===== config.mk =====
export PLATFORM = asap7
export DESIGN_NAME = imm_extend_pipe_flat
export DESIGN_NICKNAME = d
export VERILOG_FILES = /design/src/rtl/imm_extend_pipe_if.sv /design/src/rtl/imm_extend_pipe.sv /design/src/flat_wrapper.sv
export SDC_FILE = /design/constraint.sdc
export NUM_CORES = 1
export LEC_CHECK = 0
export BUFFER_PORTS_ARGS = -buffer_cell BUFx2_ASAP7_75t_R
export CORE_ASPECT_RATIO = 1.25
export CORE_UTILIZATION = 50
export CORNER = TC
export DETAILED_ROUTE_END_ITERATION = 12
export PLACE_DENSITY = 0.73
export SETUP_SLACK_MARGIN = 10.0
export SLEW_MARGIN = 20
export SYNTH_ARGS = -nofsm -noshare
export SYNTH_HDL_FRONTEND = slang
export SYNTH_SLANG_ARGS = --single-unit

===== constraint.sdc =====
# times in ps, capacitances in fF
create_clock -name clk -period 960 [get_ports clk]
set_clock_uncertainty 20 [all_clocks]
set_input_delay 192 -clock clk [delete_from_list [all_inputs] [get_ports clk]]
set_output_delay 192 -clock clk [all_outputs]
set_load 2 [all_outputs]

===== src/rtl/imm_extend_pipe_if.sv =====
// Handshake bundle for imm_extend_pipe: upstream immediate stream, flush,
// downstream extended-immediate stream and the accepted-item counter.
interface imm_extend_pipe_if #(
   parameter int IN_W  = 16,
   parameter int OUT_W = 32,
   parameter int CNT_W = 16
);
   // valid/ready: a transfer happens on a rising clk edge where both are 1;
   // a producer holds valid and its data stable until that edge.
   logic             in_valid;
   logic             in_ready;
   logic [IN_W-1:0]  in_imm;
   logic [1:0]       in_mode;
   logic             flush;
   logic             out_valid;
   logic             out_ready;
   logic [OUT_W-1:0] out_imm;
   logic [CNT_W-1:0] out_cnt;

   modport master (
      output in_valid, in_imm, in_mode, flush, out_ready,
      input  in_ready, out_valid, out_imm, out_cnt
   );

   modport slave (
      input  in_valid, in_imm, in_mode, flush, out_ready,
      output in_ready, out_valid, out_imm, out_cnt
   );
endinterface


===== src/rtl/imm_extend_pipe.sv =====
// Immediate extender followed by a 2-entry skid buffer (main + skid) with a
// registered in_ready and a free-running count of accepted inputs.
module imm_extend_pipe #(
   parameter int IN_W  = 16,
   parameter int OUT_W = 32,
   parameter int CNT_W = 16
) (
   input  logic               clk,
   input  logic               rst_n,
   imm_extend_pipe_if.slave   bus,
   output logic [1:0]         dbg_state_o
);

   if (IN_W < 2 || IN_W > 32) begin : g_bad_in_w
      $error("imm_extend_pipe: IN_W must be in 2..32");
   end
   if (OUT_W < IN_W + 2 || OUT_W > 64) begin : g_bad_out_w
      $error("imm_extend_pipe: OUT_W must satisfy IN_W+2 <= OUT_W <= 64");
   end
   if (CNT_W < 1) begin : g_bad_cnt_w
      $error("imm_extend_pipe: CNT_W must be at least 1");
   end
   if ($bits(bus.in_imm) != IN_W || $bits(bus.out_imm) != OUT_W ||
       $bits(bus.out_cnt) != CNT_W) begin : g_bad_if
      $error("imm_extend_pipe: interface widths do not match module parameters");
   end

   typedef enum logic [1:0] {
      EMPTY = 2'd0,
      ONE   = 2'd1,
      FULL  = 2'd2
   } state_t;

   function automatic logic [OUT_W-1:0] extend(input logic [IN_W-1:0] imm,
                                               input logic [1:0]      mode);
      logic [OUT_W-1:0] sext;
      sext = {{(OUT_W-IN_W){imm[IN_W-1]}}, imm};
      case (mode)
         2'b00:   return sext;
         2'b01:   return {{(OUT_W-IN_W){1'b0}}, imm};
         2'b10:   return {imm, {(OUT_W-IN_W){1'b0}}};
         default: return sext << 2;
      endcase
   endfunction

   state_t           state_q;
   logic             in_ready_q;
   logic [OUT_W-1:0] main_q;
   logic [OUT_W-1:0] skid_q;
   logic [CNT_W-1:0] cnt_q;

   logic [OUT_W-1:0] ext_w;
   logic             out_fire_w;
   logic             accept_w;

   assign ext_w      = extend(bus.in_imm, bus.in_mode);
   assign out_fire_w = (state_q != EMPTY) && bus.out_ready;
   // An input offered during a flush cycle is neither stored nor counted.
   assign accept_w   = bus.in_valid && in_ready_q && !bus.flush;

   always_ff @(posedge clk or negedge rst_n) begin
      if (!rst_n) begin
         state_q    <= EMPTY;
         in_ready_q <= 1'b0;
         main_q     <= '0;
         skid_q     <= '0;
         cnt_q      <= '0;
      end else begin
         if (accept_w) begin
            cnt_q <= cnt_q + CNT_W'(1);
         end
         in_ready_q <= 1'b1;
         if (bus.flush) begin
            state_q <= EMPTY;
         end else begin
            case (state_q)
               EMPTY: begin
                  if (accept_w) begin
                     main_q  <= ext_w;
                     state_q <= ONE;
                  end
               end
               ONE: begin
                  if (accept_w && !out_fire_w) begin
                     skid_q     <= ext_w;
                     state_q    <= FULL;
                     in_ready_q <= 1'b0;
                  end else if (accept_w && out_fire_w) begin
                     main_q <= ext_w;
                  end else if (out_fire_w) begin
                     state_q <= EMPTY;
                  end
               end
               FULL: begin
                  if (out_fire_w) begin
                     main_q  <= skid_q;
                     state_q <= ONE;
                  end else begin
                     in_ready_q <= 1'b0;
                  end
               end
               default: begin
                  state_q <= EMPTY;
               end
            endcase
         end
      end
   end

   assign bus.in_ready  = in_ready_q;
   assign bus.out_valid = (state_q != EMPTY);
   assign bus.out_imm   = main_q;
   assign bus.out_cnt   = cnt_q;
   assign dbg_state_o   = state_q;

endmodule


===== src/flat_wrapper.sv =====
// flat-port wrapper written by rule: the top's interface ports become plain ports
module imm_extend_pipe_flat 
#(
   parameter int IN_W  = 16,
   parameter int OUT_W = 32,
   parameter int CNT_W = 16
)
  (clk, rst_n, dbg_state_o, bus_in_valid, bus_in_imm, bus_in_mode, bus_flush, bus_out_ready, bus_in_ready, bus_out_valid, bus_out_imm, bus_out_cnt);
  imm_extend_pipe_if #(.IN_W(IN_W), .OUT_W(OUT_W), .CNT_W(CNT_W)) bus_i ();
  input  logic clk;
  input  logic rst_n;
  output logic [1:0] dbg_state_o;
  input wire logic [$bits(bus_i.in_valid)-1:0] bus_in_valid;
  input wire logic [$bits(bus_i.in_imm)-1:0] bus_in_imm;
  input wire logic [$bits(bus_i.in_mode)-1:0] bus_in_mode;
  input wire logic [$bits(bus_i.flush)-1:0] bus_flush;
  input wire logic [$bits(bus_i.out_ready)-1:0] bus_out_ready;
  output wire logic [$bits(bus_i.in_ready)-1:0] bus_in_ready;
  output wire logic [$bits(bus_i.out_valid)-1:0] bus_out_valid;
  output wire logic [$bits(bus_i.out_imm)-1:0] bus_out_imm;
  output wire logic [$bits(bus_i.out_cnt)-1:0] bus_out_cnt;
  assign bus_i.in_valid = bus_in_valid;
  assign bus_i.in_imm = bus_in_imm;
  assign bus_i.in_mode = bus_in_mode;
  assign bus_i.flush = bus_flush;
  assign bus_i.out_ready = bus_out_ready;
  assign bus_in_ready = bus_i.in_ready;
  assign bus_out_valid = bus_i.out_valid;
  assign bus_out_imm = bus_i.out_imm;
  assign bus_out_cnt = bus_i.out_cnt;
  imm_extend_pipe #(.IN_W(IN_W), .OUT_W(OUT_W), .CNT_W(CNT_W)) u_core (.clk(clk), .rst_n(rst_n), .bus(bus_i), .dbg_state_o(dbg_state_o));
endmodule

===== asap7_excerpts/config.mk =====
# From asap7/config.mk (excerpt)
# The design's config.mk overrides what is set with ?=.
export DONT_USE_CELLS          = *x1p*_ASAP7* *xp*_ASAP7*
export DONT_USE_CELLS          += SDF* ICG*
export IO_PLACER_H             ?= M4
export IO_PLACER_V             ?= M5
export PLACE_DENSITY ?= 0.60
export MIN_ROUTING_LAYER       ?= M2
export MIN_CLK_ROUTING_LAYER   ?= M4
export MAX_ROUTING_LAYER       ?= M7

===== asap7_excerpts/tech.lef =====
# From asap7/lef/asap7_tech_1x_201209.lef (excerpt)
LAYER M2
  TYPE ROUTING ;
  DIRECTION HORIZONTAL ;
  WIDTH 0.018 ;
  PITCH 0.045 0.036 ;
END M2
LAYER M3
  TYPE ROUTING ;
  DIRECTION VERTICAL ;
  PITCH 0.036 ;
  WIDTH 0.018 ;
END M3
LAYER M4
  TYPE ROUTING ;
  DIRECTION HORIZONTAL ;
  PITCH 0.048 ;
  WIDTH 0.024 ;
END M4
LAYER M5
  TYPE ROUTING ;
  DIRECTION VERTICAL ;
  PITCH 0.048 ;
  WIDTH 0.024 ;
END M5
LAYER M6
  TYPE ROUTING ;
  DIRECTION HORIZONTAL ;
  PITCH 0.064 ;
  WIDTH 0.032 ;
END M6
LAYER M7
  TYPE ROUTING ;
  DIRECTION VERTICAL ;
  PITCH 0.064 ;
  WIDTH 0.032 ;
  TYPE ROUTING ;
  DIRECTION VERTICAL ;
END M7
# From asap7/lef/asap7sc7p5t_28_R_1x_220121a.lef (excerpt)
SITE asap7sc7p5t
  CLASS CORE ;
  SIZE 0.054 BY 0.270 ;
END asap7sc7p5t

===== asap7_excerpts/setRC.tcl =====
# From asap7/setRC.tcl (excerpt)
# Resistance in kohm and capacitance in fF, per um of wire. Final timing uses extracted values instead.
set_layer_rc -layer M2 -resistance 4.62311E-02 -capacitance 1.84542E-01
set_layer_rc -layer M3 -resistance 3.63251E-02 -capacitance 1.53955E-01
set_layer_rc -layer M4 -resistance 2.03083E-02 -capacitance 1.89434E-01
set_layer_rc -layer M5 -resistance 1.93005E-02 -capacitance 1.71593E-01
set_layer_rc -layer M6 -resistance 1.18619E-02 -capacitance 1.76146E-01
set_layer_rc -layer M7 -resistance 1.25311E-02 -capacitance 1.47030E-01
set_wire_rc -signal -resistance 3.23151E-02 -capacitance 1.73323E-01
set_wire_rc -clock -resistance 5.13971E-02 -capacitance 1.44549E-01

===== asap7_excerpts/cells.lib =====
/* Parts of the Liberty data used for synthesis and timing (excerpt, values as in the source). It
   holds, for a selection of cell families, the type with the most instances after synthesis of run
   1. Some cells of the worst setup path after synthesis of run 1 are included. Delay tables are
   given for some arcs of that path. Units and nominal conditions, the same in each file, are given
   once. Other cells, attributes and tables are omitted. */
/* asap7/lib/NLDM/asap7sc7p5t_INVBUF_RVT_TT_nldm_220122.lib.gz */
library (asap7sc7p5t_INVBUF_RVT_TT_nldm_211120) {
  delay_model : table_lookup;
  capacitive_load_unit (1,ff);
  leakage_power_unit : "1pW";
  time_unit : "1ps";
  voltage_unit : "1V";
  nom_temperature : 25;
  nom_voltage : 0.7;
  operating_conditions (PVT_0P7V_25C) {
    process : 1;
    temperature : 25;
    voltage : 0.7;
  }
  lu_table_template (delay_template_7x7_x1) {
    variable_1 : input_net_transition;
    variable_2 : total_output_net_capacitance;
  }
  cell (BUFx2_ASAP7_75t_R) {
    area : 0.0729;
    pin (Y) {
      direction : output;
      function : "A";
      timing () {
        related_pin : "A";
        timing_sense : positive_unate;
        timing_type : combinational;
        cell_fall (delay_template_7x7_x1) {
          index_1 ("5, 10, 20, 40, 80, 160, 320");
          index_2 ("1.44, 2.88, 5.76, 11.52, 23.04, 46.08, 92.16");
          values ( \
            "18.469, 21.5177, 26.7805, 36.4587, 55.2937, 92.8053, 167.651", \
            "20.1543, 23.2247, 28.4881, 38.1668, 57.0363, 94.5265, 169.396", \
            "23.8343, 26.8191, 32.0155, 41.7962, 60.6564, 98.2173, 173.081", \
            "30.2713, 33.4216, 38.7057, 48.4234, 67.1997, 104.667, 179.54", \
            "39.1506, 42.5447, 48.1008, 57.9234, 76.8625, 114.324, 189.127", \
            "51.4428, 55.2048, 61.1634, 71.2342, 90.1515, 127.804, 202.553", \
            "67.8243, 72.1925, 78.8022, 89.4095, 108.375, 145.638, 220.33" \
          );
        }
      }
    }
    pin (A) {
      direction : input;
      capacitance : 0.534279;
    }
  }
  cell (INVx1_ASAP7_75t_R) {
    area : 0.04374;
    leakage_power () {
      value : 51.1588;
    }
    pin (Y) {
      direction : output;
      function : "!A";
    }
    pin (A) {
      direction : input;
      capacitance : 0.619928;
    }
  }
}
/* asap7/lib/NLDM/asap7sc7p5t_SEQ_RVT_TT_nldm_220123.lib */
library (asap7sc7p5t_SEQ_RVT_TT_nldm_220123) {
  cell (DFFASRHQNx1_ASAP7_75t_R) {
    area : 0.37908;
    leakage_power () {
      value : 288.555;
    }
    pin (QN) {
      direction : output;
      function : "IQN";
    }
    pin (CLK) {
      direction : input;
      capacitance : 0.462899;
    }
    pin (D) {
      direction : input;
      capacitance : 0.561679;
    }
    pin (RESETN) {
      direction : input;
      capacitance : 0.73979;
    }
    pin (SETN) {
      direction : input;
      capacitance : 1.07945;
    }
    ff (IQN,IQNN) {
      clear : "!SETN";
      clocked_on : "CLK";
      next_state : "!D";
      preset : "!RESETN";
    }
  }
}
/* asap7/lib/NLDM/asap7sc7p5t_SIMPLE_RVT_TT_nldm_211120.lib.gz */
library (asap7sc7p5t_SIMPLE_RVT_TT_nldm_211120) {
  lu_table_template (delay_template_7x7_x1) {
    variable_1 : input_net_transition;
    variable_2 : total_output_net_capacitance;
  }
  cell (NAND2x1_ASAP7_75t_R) {
    area : 0.08748;
    leakage_power () {
      value : 91.2355;
    }
    pin (Y) {
      direction : output;
      function : "(!A) + (!B)";
    }
    pin (A) {
      direction : input;
      capacitance : 0.990183;
    }
    pin (B) {
      direction : input;
      capacitance : 0.990331;
    }
  }
  cell (NOR2x1_ASAP7_75t_R) {
    area : 0.08748;
    pin (Y) {
      direction : output;
      function : "(!A * !B)";
      timing () {
        related_pin : "A";
        timing_sense : negative_unate;
        timing_type : combinational;
        cell_rise (delay_template_7x7_x1) {
          index_1 ("5, 10, 20, 40, 80, 160, 320");
          index_2 ("0.72, 1.44, 2.88, 5.76, 11.52, 23.04, 46.08");
          values ( \
            "9.49606, 12.3667, 18.0219, 29.2492, 51.6506, 96.4158, 185.878", \
            "11.0345, 13.9278, 19.6124, 30.8605, 53.2708, 98.0424, 187.542", \
            "13.4771, 16.6966, 22.4117, 33.688, 56.1423, 100.93, 190.424", \
            "16.7342, 20.6124, 27.3509, 39.1046, 61.6119, 106.296, 196.011", \
            "20.8504, 25.9927, 34.468, 48.3573, 72.3288, 116.989, 206.751", \
            "25.2769, 32.434, 43.7216, 61.7229, 90.5384, 138.6, 228.136", \
            "29.8446, 39.6717, 55.2448, 79.5158, 115.908, 174.668, 271.132" \
          );
        }
      }
    }
    pin (A) {
      direction : input;
      capacitance : 1.00136;
    }
    pin (B) {
      direction : input;
      capacitance : 1.01718;
    }
  }
}

# Use of the excerpt's cells after synthesis of run 1
[synth_cells_by_type]
columns = ["lib_cell", "count", "total_area_um2"]
rows = [
  ["DFFASRHQNx1", 83, 31.464],
  ["INVx1", 71, 3.106],
  ["NAND2x1", 70, 6.124],
  ["BUFx2", 27, 1.968],
  ["NOR2x1", 18, 1.575],
  ["types not in the excerpt (20)", 181, 20.893],
  ["all cells", 450, 65.129],
]

# Slew, load and delay along the worst setup path after synthesis of run 1
# Ideal clock, no wire load.
[synth_launch]
path_kind = "in2reg"
port_arrival_ps = 192.0
[synth_path_arcs]
columns = ["lib_cell", "pins", "edge_in_out", "input_slew_ps", "fanout", "load_cap_fF", "cell_delay_ps", "out_arrival_ps"]
rows = [
  ["INVx1", "A -> Y", "rise -> fall", 0.0, 6, 3.27, 12.6, 204.6],
  ["OR3x1", "C -> Y", "fall -> fall", 23.3, 4, 2.91, 41.4, 246.0],
  ["OR4x1", "D -> Y", "fall -> fall", 26.9, 1, 0.53, 39.7, 285.7],
  ["BUFx2", "A -> Y", "fall -> fall", 13.1, 6, 3.67, 25.8, 311.5],
  ["NOR2x1", "A -> Y", "fall -> rise", 16.9, 5, 4.57, 28.2, 339.6],
  ["BUFx2", "A -> Y", "rise -> rise", 44.2, 10, 9.77, 46.0, 385.6],
  ["AOI22x1", "B1 -> Y", "rise -> fall", 46.6, 1, 0.56, 15.9, 401.5],
]
[synth_path_end]
t_arrival_ps = 401.5
required_time_ps = 932.0
path_slack_ps = 530.5

==> metrics, run 1 <==
Cell variety after synth=25; Compound-Gate Fraction of Synth Area=22.39%; detailed-route via count=4434; Slew headroom=43.17%; synthesis-stage register bit count=83; vias in the first global route=4024; Ys Warns=1; 1st-iter DRT viols=99; GPL Wtd Cong=0.5459; M3 Usage GRT=16.93%; Skew-Pair Late Insertion Delay=63 ps; Slew @ Worst Pin=181.9 ps; Layout Cells excl Fill=691; ANT nets after route=0; Synth area leader=DFFASRHQNx1; Slew Limit Fails=0; critical path peak fanout=51; post-CTS setup buffers=0; Via density=6.417; Avg Cell Area, Syn=0.1447 um^2; DRC=0; Hold Vio Cnt, Final=0; Tot Pwr=297.9 uW; CTS H-tree depth=3; placed cell count=674; Die X=12.21 um; share of layout cells above drive strength 1=28.71%; Ant. Diodes=0; Post-DP HPWL=876.4 um; largest family of logic cells by synthesized area=compound AO/OA/AOI/OAI gates; 1st-pass router iterations=3; DIE AREA=180.2 um^2; RSZ-0062 raised after global routing=false; Adder-Cell Fraction of Synth Area=0%; Global Route Usage Sum=8.363%; post-synthesis cell area=65.13 um^2; first-pass GRT wire length=1952 um; post_cts resized=0; grt total ovfl=0; WS Path Type=in2reg; Mapped Cells=450; final total negative setup slack=0 ps; Simple-Gate Fraction of Synth Area=18.20%; area share of the largest cell type after synthesis=48.31%; Required @ worst endpoint=980 ps; die height=14.76 um; Rows=46; routed length per instance=1.766 um; clock tree sinks=83; Worst Setup Start Kind=primary input; top cells by count, synth=DFFASRHQNx1 (83), INVx1 (71), NAND2x1 (70); grt M2 use=18.34%; synth top area cells=DFFASRHQNx1 (48%), NAND2x1 (9.4%), OA21x2 (8.8%); XOR/XNOR Fraction of Synth Area=3.246%; Setup Viol. Count Final=0; hold-fix buffer count after cts=0; final core occ=61.17%; GR Layer Usage M4=3.269%; hold slack final=38.24 ps; fin crit share=54.01%; asr flop ratio synth=100.0%; max frequency=1.929 GHz; busiest grt layer=M2; NumNets Final=618; # port buffers=74; Max Cap Viol=0; area grow syn2layout=18.42%; Routed WL=1220 um; Max Root-Sink Buffers=2; Primary FF master, synth=DFFASRHQNx1; sequential area share after synthesis=48.31%; most common cell in the netlist=DFFASRHQNx1; worst min-delay path category=reg2reg; Max VDD drop=0.001375 V; crit path capture type=flip-flop; status=finished, final reports clean; initial core utilization=51.65%; Data arrival, critical path=539 ps; Root Buffer=BUFx4; I/O pins=75; CTS tree=built; pin count of the biggest net entering global routing=57; Core Area=126.1 um^2; CTS buffer count=9; Clock transition at path regs=23 ps; power density over the cells=3863 nW/um^2; Final min period=518.5 ps; static leakage=0.04815 uW
==> flip-flops by register name, summed over array words and instances (netlist names) <==
name / count
u_core.skid_q: 32
u_core.bus.in_ready: 1
u_core.dbg_state_o: 2
u_core.bus.out_cnt: 16
u_core.bus.out_imm: 32
==> report_power, final <==
| group | switching (uW) | total, uW | internal [uW] |
|---|---|---|---|
| clock network | 33.3 | 57.6 | 24.3 |
| logic | 45.0 | 92.8 | 47.7 |
| registers | 21.4 | 148 | 126 |
| total | 99.8 | 298 | 198 |
==> final cells by class <==
type | count | area [um^2]
Sequential cell | 83 | 31.46
Tap cell | 92 | 2.683
Timing Repair Buffer | 79 | 6.240
Tie cell | 83 | 3.630
Clock buffer | 13 | 1.312
Fill cell | 692 | 48.96
Clock inverter | 2 | 0.1458
Multi-Input combinational cell | 268 | 28.55
Inverter | 71 | 3.106
==> path summary, 6_finish.rpt <==
path	from	end	slack, ps	depth (start not counted)
min in group asynchronous	rst_n	u_core.bus.out_imm[18]$_DFFE_PN0P_	121	1
max in group asynchronous	rst_n	u_core.bus.out_cnt[1]$_DFFE_PN0P_	660	2
setup / recovery	bus_in_valid	u_core.skid_q[18]$_DFFE_PN0P_	441	7
hold / removal	u_core.skid_q[16]$_DFFE_PN0P_	u_core.skid_q[16]$_DFFE_PN0P_	38	1
hold reg to reg	u_core.skid_q[16]$_DFFE_PN0P_	u_core.skid_q[16]$_DFFE_PN0P_	38	1
setup reg to reg	u_core.dbg_state_o[1]$_DFFE_PN0P_	u_core.skid_q[18]$_DFFE_PN0P_	522	5
==> layout by cell type, fill, tap and decap left out <==
master       count
NOR3x1           1
BUFx12f          1
DFFASRHQNx1     83
XNOR2x1          2
OA21x2          56
OAI21x1          3
BUFx2           77
XNOR2x2         11
AO31x2           1
OR2x2            1
AO22x1          14
AND2x2           8
OA211x2          1
NOR2x1          18
AO21x1          15
OR3x1           26
AOI21x1          2
AOI211x1        14
AO221x1          1
BUFx16f          1
BUFx4            9
INVx3            2
BUFx8            1
NAND2x1         70
INVx1           71
AND3x1           1
BUFx3            3
OR4x1            6
AOI22x1         15
TIEHIx1         83
OR5x1            2
==> logic make-up (layout without fill, tap and decap cells) <==
family,count (synthesis),after routing
flops,83,83
xor+xnor,13,13
simple gates,133,133
other cells,1,83
buf+inv,98,165
compound gates,122,122
==> critical path, stage by stage <==
cell     delay [ps]
BUFx2            16
INVx1            20
OR3x1            34
OR4x1            24
BUFx3            78
NOR2x1          117
AOI22x1          36
==> per-layer routing <==
| metal | wire length [um] | vias up |
|---|---|---|
| M7 | 0 | - |
| M6 | 0 | 0 |
| M5 | 28 | 0 |
| M4 | 132 | 37 |
| M3 | 624 | 246 |
| M2 | 434 | 2480 |
| M1 | - | 1671 |
==> through the flow <==
step	worst slack (ps)	area [um^2]
final	441.5	77.13
after global routing	436.7	77.13
after CTS	455.2	76.55
after detailed placement	392.6	75.09
after global placement	396.0	75.09
after floorplan	530.5	68.72
Power figures use the tool's default switching activity.
==> inputs of run 2 (changes only) <==
Settings changed: ABC_AREA set to 1, PLACE_DENSITY 0.73 to 0.75.
Clock period 960 ps to 470 ps, I/O delays scaled along.
==> run 2 against run 1 <==
Cell count is 6.8% higher. Utilization is 1.4 points lower. First-iteration DRC count down 6.1%. Sequential cell count is the same. Critical path depth unchanged. Clock power rose by 130%. Critical path type is now reg2reg. Highest routed layer unchanged.
==> metrics, run 2 <==
status=finished, final reports clean; die height=15.24 um; Max Used Layer=M5; Avg Cell Area, Syn=0.1414 um^2; Data arrival, critical path=373 ps; Worst R2R Path Depth=7; crit path capture type=flip-flop; fin crit share=71.24%; Required @ worst endpoint=508 ps; hold-fix buffer count after cts=0; Slew Limit Fails=0; Max VDD drop=0.004848 V; M3 WL post-DR=625 um; first-pass GRT wire length=2071 um; worst reg2reg setup slack=135 ps; Max Cap Viol=0; Routed WL=1229 um; multi-input combinational cell area=33.23 um^2; Tot Pwr=645.3 uW; Slew headroom=48.23%; Ys Warns=1; Rows=48; post_cts resized=0; area share of the largest cell type after synthesis=44.87%; post-synthesis cell area=70.12 um^2; Primary FF master, synth=DFFASRHQNx1; share of layout cells above drive strength 1=22.90%; NumNets Final=662; Synth area leader=DFFASRHQNx1; GPL Wtd Cong=0.5122; Setup Viol. Count Final=0; Ant. Diodes=0; Clock transition at path regs=24 ps; routed length per instance=1.665 um; CTS buffer count=9; fill cell count=753; Worst R2R End=u_core.skid_q[20]$_DFFE_PN0P_; most common cell in the netlist=NOR2x1; top cells by count, synth=NOR2x1 (86), DFFASRHQNx1 (83), NAND2x1 (66); worst min-delay path category=in2async; sequential area share after synthesis=44.87%; asr flop ratio synth=100.0%; Skew-Pair Late Insertion Delay=63 ps; post-route cell area=81.55 um^2; dpl cell area=79.90 um^2; Mapped Cells=496; power density over the cells=7913 nW/um^2; WL M4=111 um; I/O pins=75; pin count of the biggest net entering global routing=66; wl on M2=466 um; Via density=6.278; Cell variety after synth=29; Final min period=334.8 ps; DRC=0; initial core utilization=51.38%; synthesis-stage register bit count=83; area grow syn2layout=16.30%; ANT nets after route=0; Root Buffer=BUFx4; Hold Vio Cnt, Final=0; static leakage=0.05245 uW; final total negative setup slack=0 ps; Post-DP HPWL=907 um; synth top area cells=DFFASRHQNx1 (45%), NOR2x1 (11%), OAI21x1 (8.3%); Core Area=136.5 um^2; WS Path Type=reg2reg; max frequency=2.987 GHz; Die X=12.59 um; vias in the first global route=4325; DIE AREA=191.9 um^2; grt total ovfl=0; # port buffers=74; commonest non-fill, non-tap cells in the layout=NOR2x1 (86), DFFASRHQNx1 (83), TIEHIx1 (83); commonest non-fill, non-tap cell in the layout=NOR2x1; Slew @ Worst Pin=165.7 ps; worst r2r src=u_core.bus.in_ready$_DFF_PN0_; Max Root-Sink Buffers=2; CTS H-tree depth=3; 1st-pass router iterations=2; Global Route Usage Sum=8.141%; RSZ-0062 raised after global routing=false; 1st-iter DRT viols=93; register area=31.46 um^2; CTS tree=built; detailed-route via count=4633; post-CTS setup buffers=0; Worst Setup Start Kind=flip-flop; critical path peak fanout=64; clock tree sinks=83
[run 2: changes by cell type after synthesis, sizes merged, moves of 14 or more]
cell    before  now
AOI22       15    0
AOI211      14    0
AO21        15   39
OAI21        3   50
NOR2        18   88
OR3         26    1
AOI21        2   33
OA21        56    1
[run 2: worst max-delay path, stage by stage, from the launching register on]
cell and delay, ps:
DFFASRHQNx1 67, INVx2 13, AND3x1 64, NAND2x2 25
NOR2x2 14, BUFx6f 42, NOR2x1 27, AO21x2 30
[run 2: worst max path at each step]
stage | from | endpoint | slack [ps]
2_1_floorplan | bus_in_valid | u_core.bus.out_imm[11]$_DFFE_PN0P_ | 171
3_3_place_gp | bus_flush | u_core.skid_q[20]$_DFFE_PN0P_ | 97
3_5_place_dp | bus_flush | u_core.skid_q[20]$_DFFE_PN0P_ | 89
4_1_cts | u_core.dbg_state_o[1]$_DFFE_PN0P_ | bus_out_valid | 139
5_1_grt | u_core.bus.in_ready$_DFF_PN0_ | u_core.skid_q[20]$_DFFE_PN0P_ | 123
6_report | u_core.bus.in_ready$_DFF_PN0_ | u_core.skid_q[20]$_DFFE_PN0P_ | 135
[run 2: per-stage QoR]
stage	hold WS, ps	util, %	std cells	setup WS (ps)
5_1_grt	34.01	59.75	738	123.2
4_1_cts	34.35	59.75	738	138.6
3_3_place_gp	37.35	58.55	724	96.90
3_5_place_dp	37.79	58.55	724	89.07
2_1_floorplan	34.89	-	578	170.7
6_report	30.52	59.75	738	135.2
[run 2: area by class of cell]
cell class                      count  area share [%]
Multi-Input combinational cell    322           40.75
Sequential cell                    83           38.58
Timing Repair Buffer               78           7.331
Tie cell                           83           4.452
Inverter                           62           3.433
Tap cell                           96           3.433
Clock buffer                       13           1.931
Clock inverter                      1         0.08940
[run 2: cells by family (layout without fill, tap and decap cells)]
family | Yosys count | after routing | synth area share [%]
AOI/OAI and AO/OA | 138 | 138 | 22.37
xor gates and xnor gates | 11 | 11 | 2.516
adders and majority gates | 1 | 1 | 0.1871
buffers and inverters | 90 | 154 | 7.673
DFF | 83 | 83 | 44.87
other | 1 | 83 | 0.06238
and+or+nand+nor | 172 | 172 | 22.31
[run 2: where the power goes]
| part | switching (uW) | internal (uW) |
|---|---|---|
| Clock | 67.7 | 62.3 |
| Sequential | 42.5 | 254 |
| Combinational | 116 | 103 |
[run 2: per-layer routing]
metal  track usage [%]  vias to the layer above
M5               2.337                        0
M1                   -                     1766
M6                   0                        0
M7                   0                        -
M3               16.44                      233
M2               18.71                     2596
M4               2.346                       38
==> inputs of run 3 (changes only) <==
Clock period 470 ps to 280 ps, I/O delays scaled along.
==> run 3 against run 2 <==
Critical path depth is 1 higher. Count of clock-buffer cells in the layout stayed put. Sequential power is 68% higher. First-iteration DRC count is 16% higher. Final area is 4.8% higher. Global-route usage is 0.11 points higher. Setup slack worse by 120 ps. Register-to-register slack worse by 120 ps. Non-clock buffer count is 30 higher. Highest routed layer unchanged.
==> metrics, run 3 (synthesized netlist as in run 2, its figures left out) <==
status=finished, final reports clean; worst min-delay path category=in2async; Setup Viol. Count Final=0; WS Path Type=reg2reg; Worst Setup Start Kind=flip-flop; RSZ-0062 raised after global routing=true; Slew @ Worst Pin=68.24 ps; power density over the cells=12970 nW/um^2; Worst R2R End=u_core.skid_q[26]$_DFFE_PN0P_; fill cell count=696; share of layout cells above drive strength 1=28.04%; DIE AREA=191.9 um^2; register area=31.46 um^2; worst reg2reg setup slack=12 ps; Clock transition at path regs=25 ps; final worst setup slack=11.71 ps; ANT nets after route=0; max frequency=3.727 GHz; detailed-route via count=4650; CTS tree=built; Max Cap Viol=0; Slew Limit Fails=0; CTS buffer count=9; Routed WL=1258 um; static leakage=0.05995 uW; crit path capture type=flip-flop; Data arrival, critical path=296 ps; Via density=6.039; Final min period=268.3 ps; Hold Vio Cnt, Final=0; CTS H-tree depth=3; initial core utilization=51.38%; I/O pins=75; GPL Wtd Cong=0.5136; Global Route Usage Sum=8.252%; NumNets Final=692; grt total ovfl=0; Ant. Diodes=0; die height=15.24 um; # port buffers=74; DRC=0; Max Root-Sink Buffers=2; clock tree sinks=83; commonest non-fill, non-tap cells in the layout=DFFASRHQNx1 (83), TIEHIx1 (83), NOR2x1 (81); vias in the first global route=4327; Tot Pwr=1108 uW; first-pass GRT wire length=2081 um; Slew headroom=78.68%; pin count of the biggest net entering global routing=37; Core Area=136.5 um^2; Required @ worst endpoint=308 ps; Worst R2R Path Depth=8; routed length per instance=1.634 um; Rows=48; 1st-iter DRT viols=108; Die X=12.59 um; Root Buffer=BUFx4; critical path peak fanout=36; multi-input combinational cell area=33.59 um^2; pre-CTS setup slack=-2.419 ps; Skew-Pair Late Insertion Delay=63 ps; worst r2r src=u_core.dbg_state_o[1]$_DFFE_PN0P_; 1st-pass router iterations=3; Post-DP HPWL=957.9 um; Max VDD drop=0.007269 V; area grow syn2layout=21.88%; fin crit share=95.82%
run 3: stage by stage:
stage               setup TNS [ps]  util (%)  hold slack, ps  std cells  instance area (um^2)
floorplan                        0         -           14.84        578                 73.70
global placement                 0     60.15           37.14        743                 82.09
detailed placement          -17.10     60.15           36.94        743                 82.09
CTS                              0     61.78           6.938        764                 84.32
global route                     0     62.62           7.656        770                 85.45
finish                           0     62.62           7.619        770                 85.45
run 3: metal layers:
layer  vias to the layer above  wire length (um)  GRT usage (%)
M2                        2570               474          18.78
M4                          34               115          2.856
M3                         218               646          16.76
M6                           0                 0              0
M1                        1828                 -              -
M7                           -                 0              0
M5                           0                22          1.930
run 3: worst max-delay path, stage by stage, from the launching register on:
cell	delay (ps)
DFFASRHQNx1	63
BUFx6f	25
NAND2x2	15
NAND2x2	14
NAND2x2	17
NOR2x2	19
BUFx12f	26
NOR2x1	18
AO21x2	19
run 3: worst max path at each step:
stage | startpoint | endpoint | slack [ps] | cells past startpoint
global placement | bus_flush | u_core.skid_q[21]$_DFFE_PN0P_ | 3 | 8
detailed placement | u_core.dbg_state_o[1]$_DFFE_PN0P_ | u_core.skid_q[19]$_DFFE_PN0P_ | -2 | 7
floorplan | u_core.bus.in_ready$_DFF_PN0_ | u_core.skid_q[27]$_DFFE_PN0P_ | 13 | 7
CTS | u_core.dbg_state_o[0]$_DFFE_PN0P_ | bus_out_valid | 10 | 3
finish | u_core.dbg_state_o[1]$_DFFE_PN0P_ | u_core.skid_q[26]$_DFFE_PN0P_ | 12 | 8
global route | u_core.dbg_state_o[0]$_DFFE_PN0P_ | u_core.skid_q[26]$_DFFE_PN0P_ | 5 | 8
run 3: timing repair:
item                                   4_1_cts  5_1_grt
cloned                                       0        0
endpoints found under the hold margin       11        0
pin swaps                                    0        2
setup endpoints to repair                   58       48
hold buffers                                 2        0
setup buffers                                3        6
gates resized for setup                      0       14
run 3: cell type report:
type                       instances  area share (%)
multi-input combinational        322           39.31
sequential                        83           36.82
timing repair buffer             108           11.02
tie                               83           4.248
inverter                          62           3.327
tap                               96           3.276
clock buffer                      13           1.723
clock inverter                     3          0.2730
run 3: power by group:
part | switching (uW) | leakage (uW) | total (uW) | internal (uW)
Combinational | 201 | 0.0438 | 392 | 190
Sequential | 71.4 | 0.0141 | 497 | 426
Clock | 120 | 0.00208 | 219 | 99.2
Total | 393 | 0.0600 | 1110 | 716
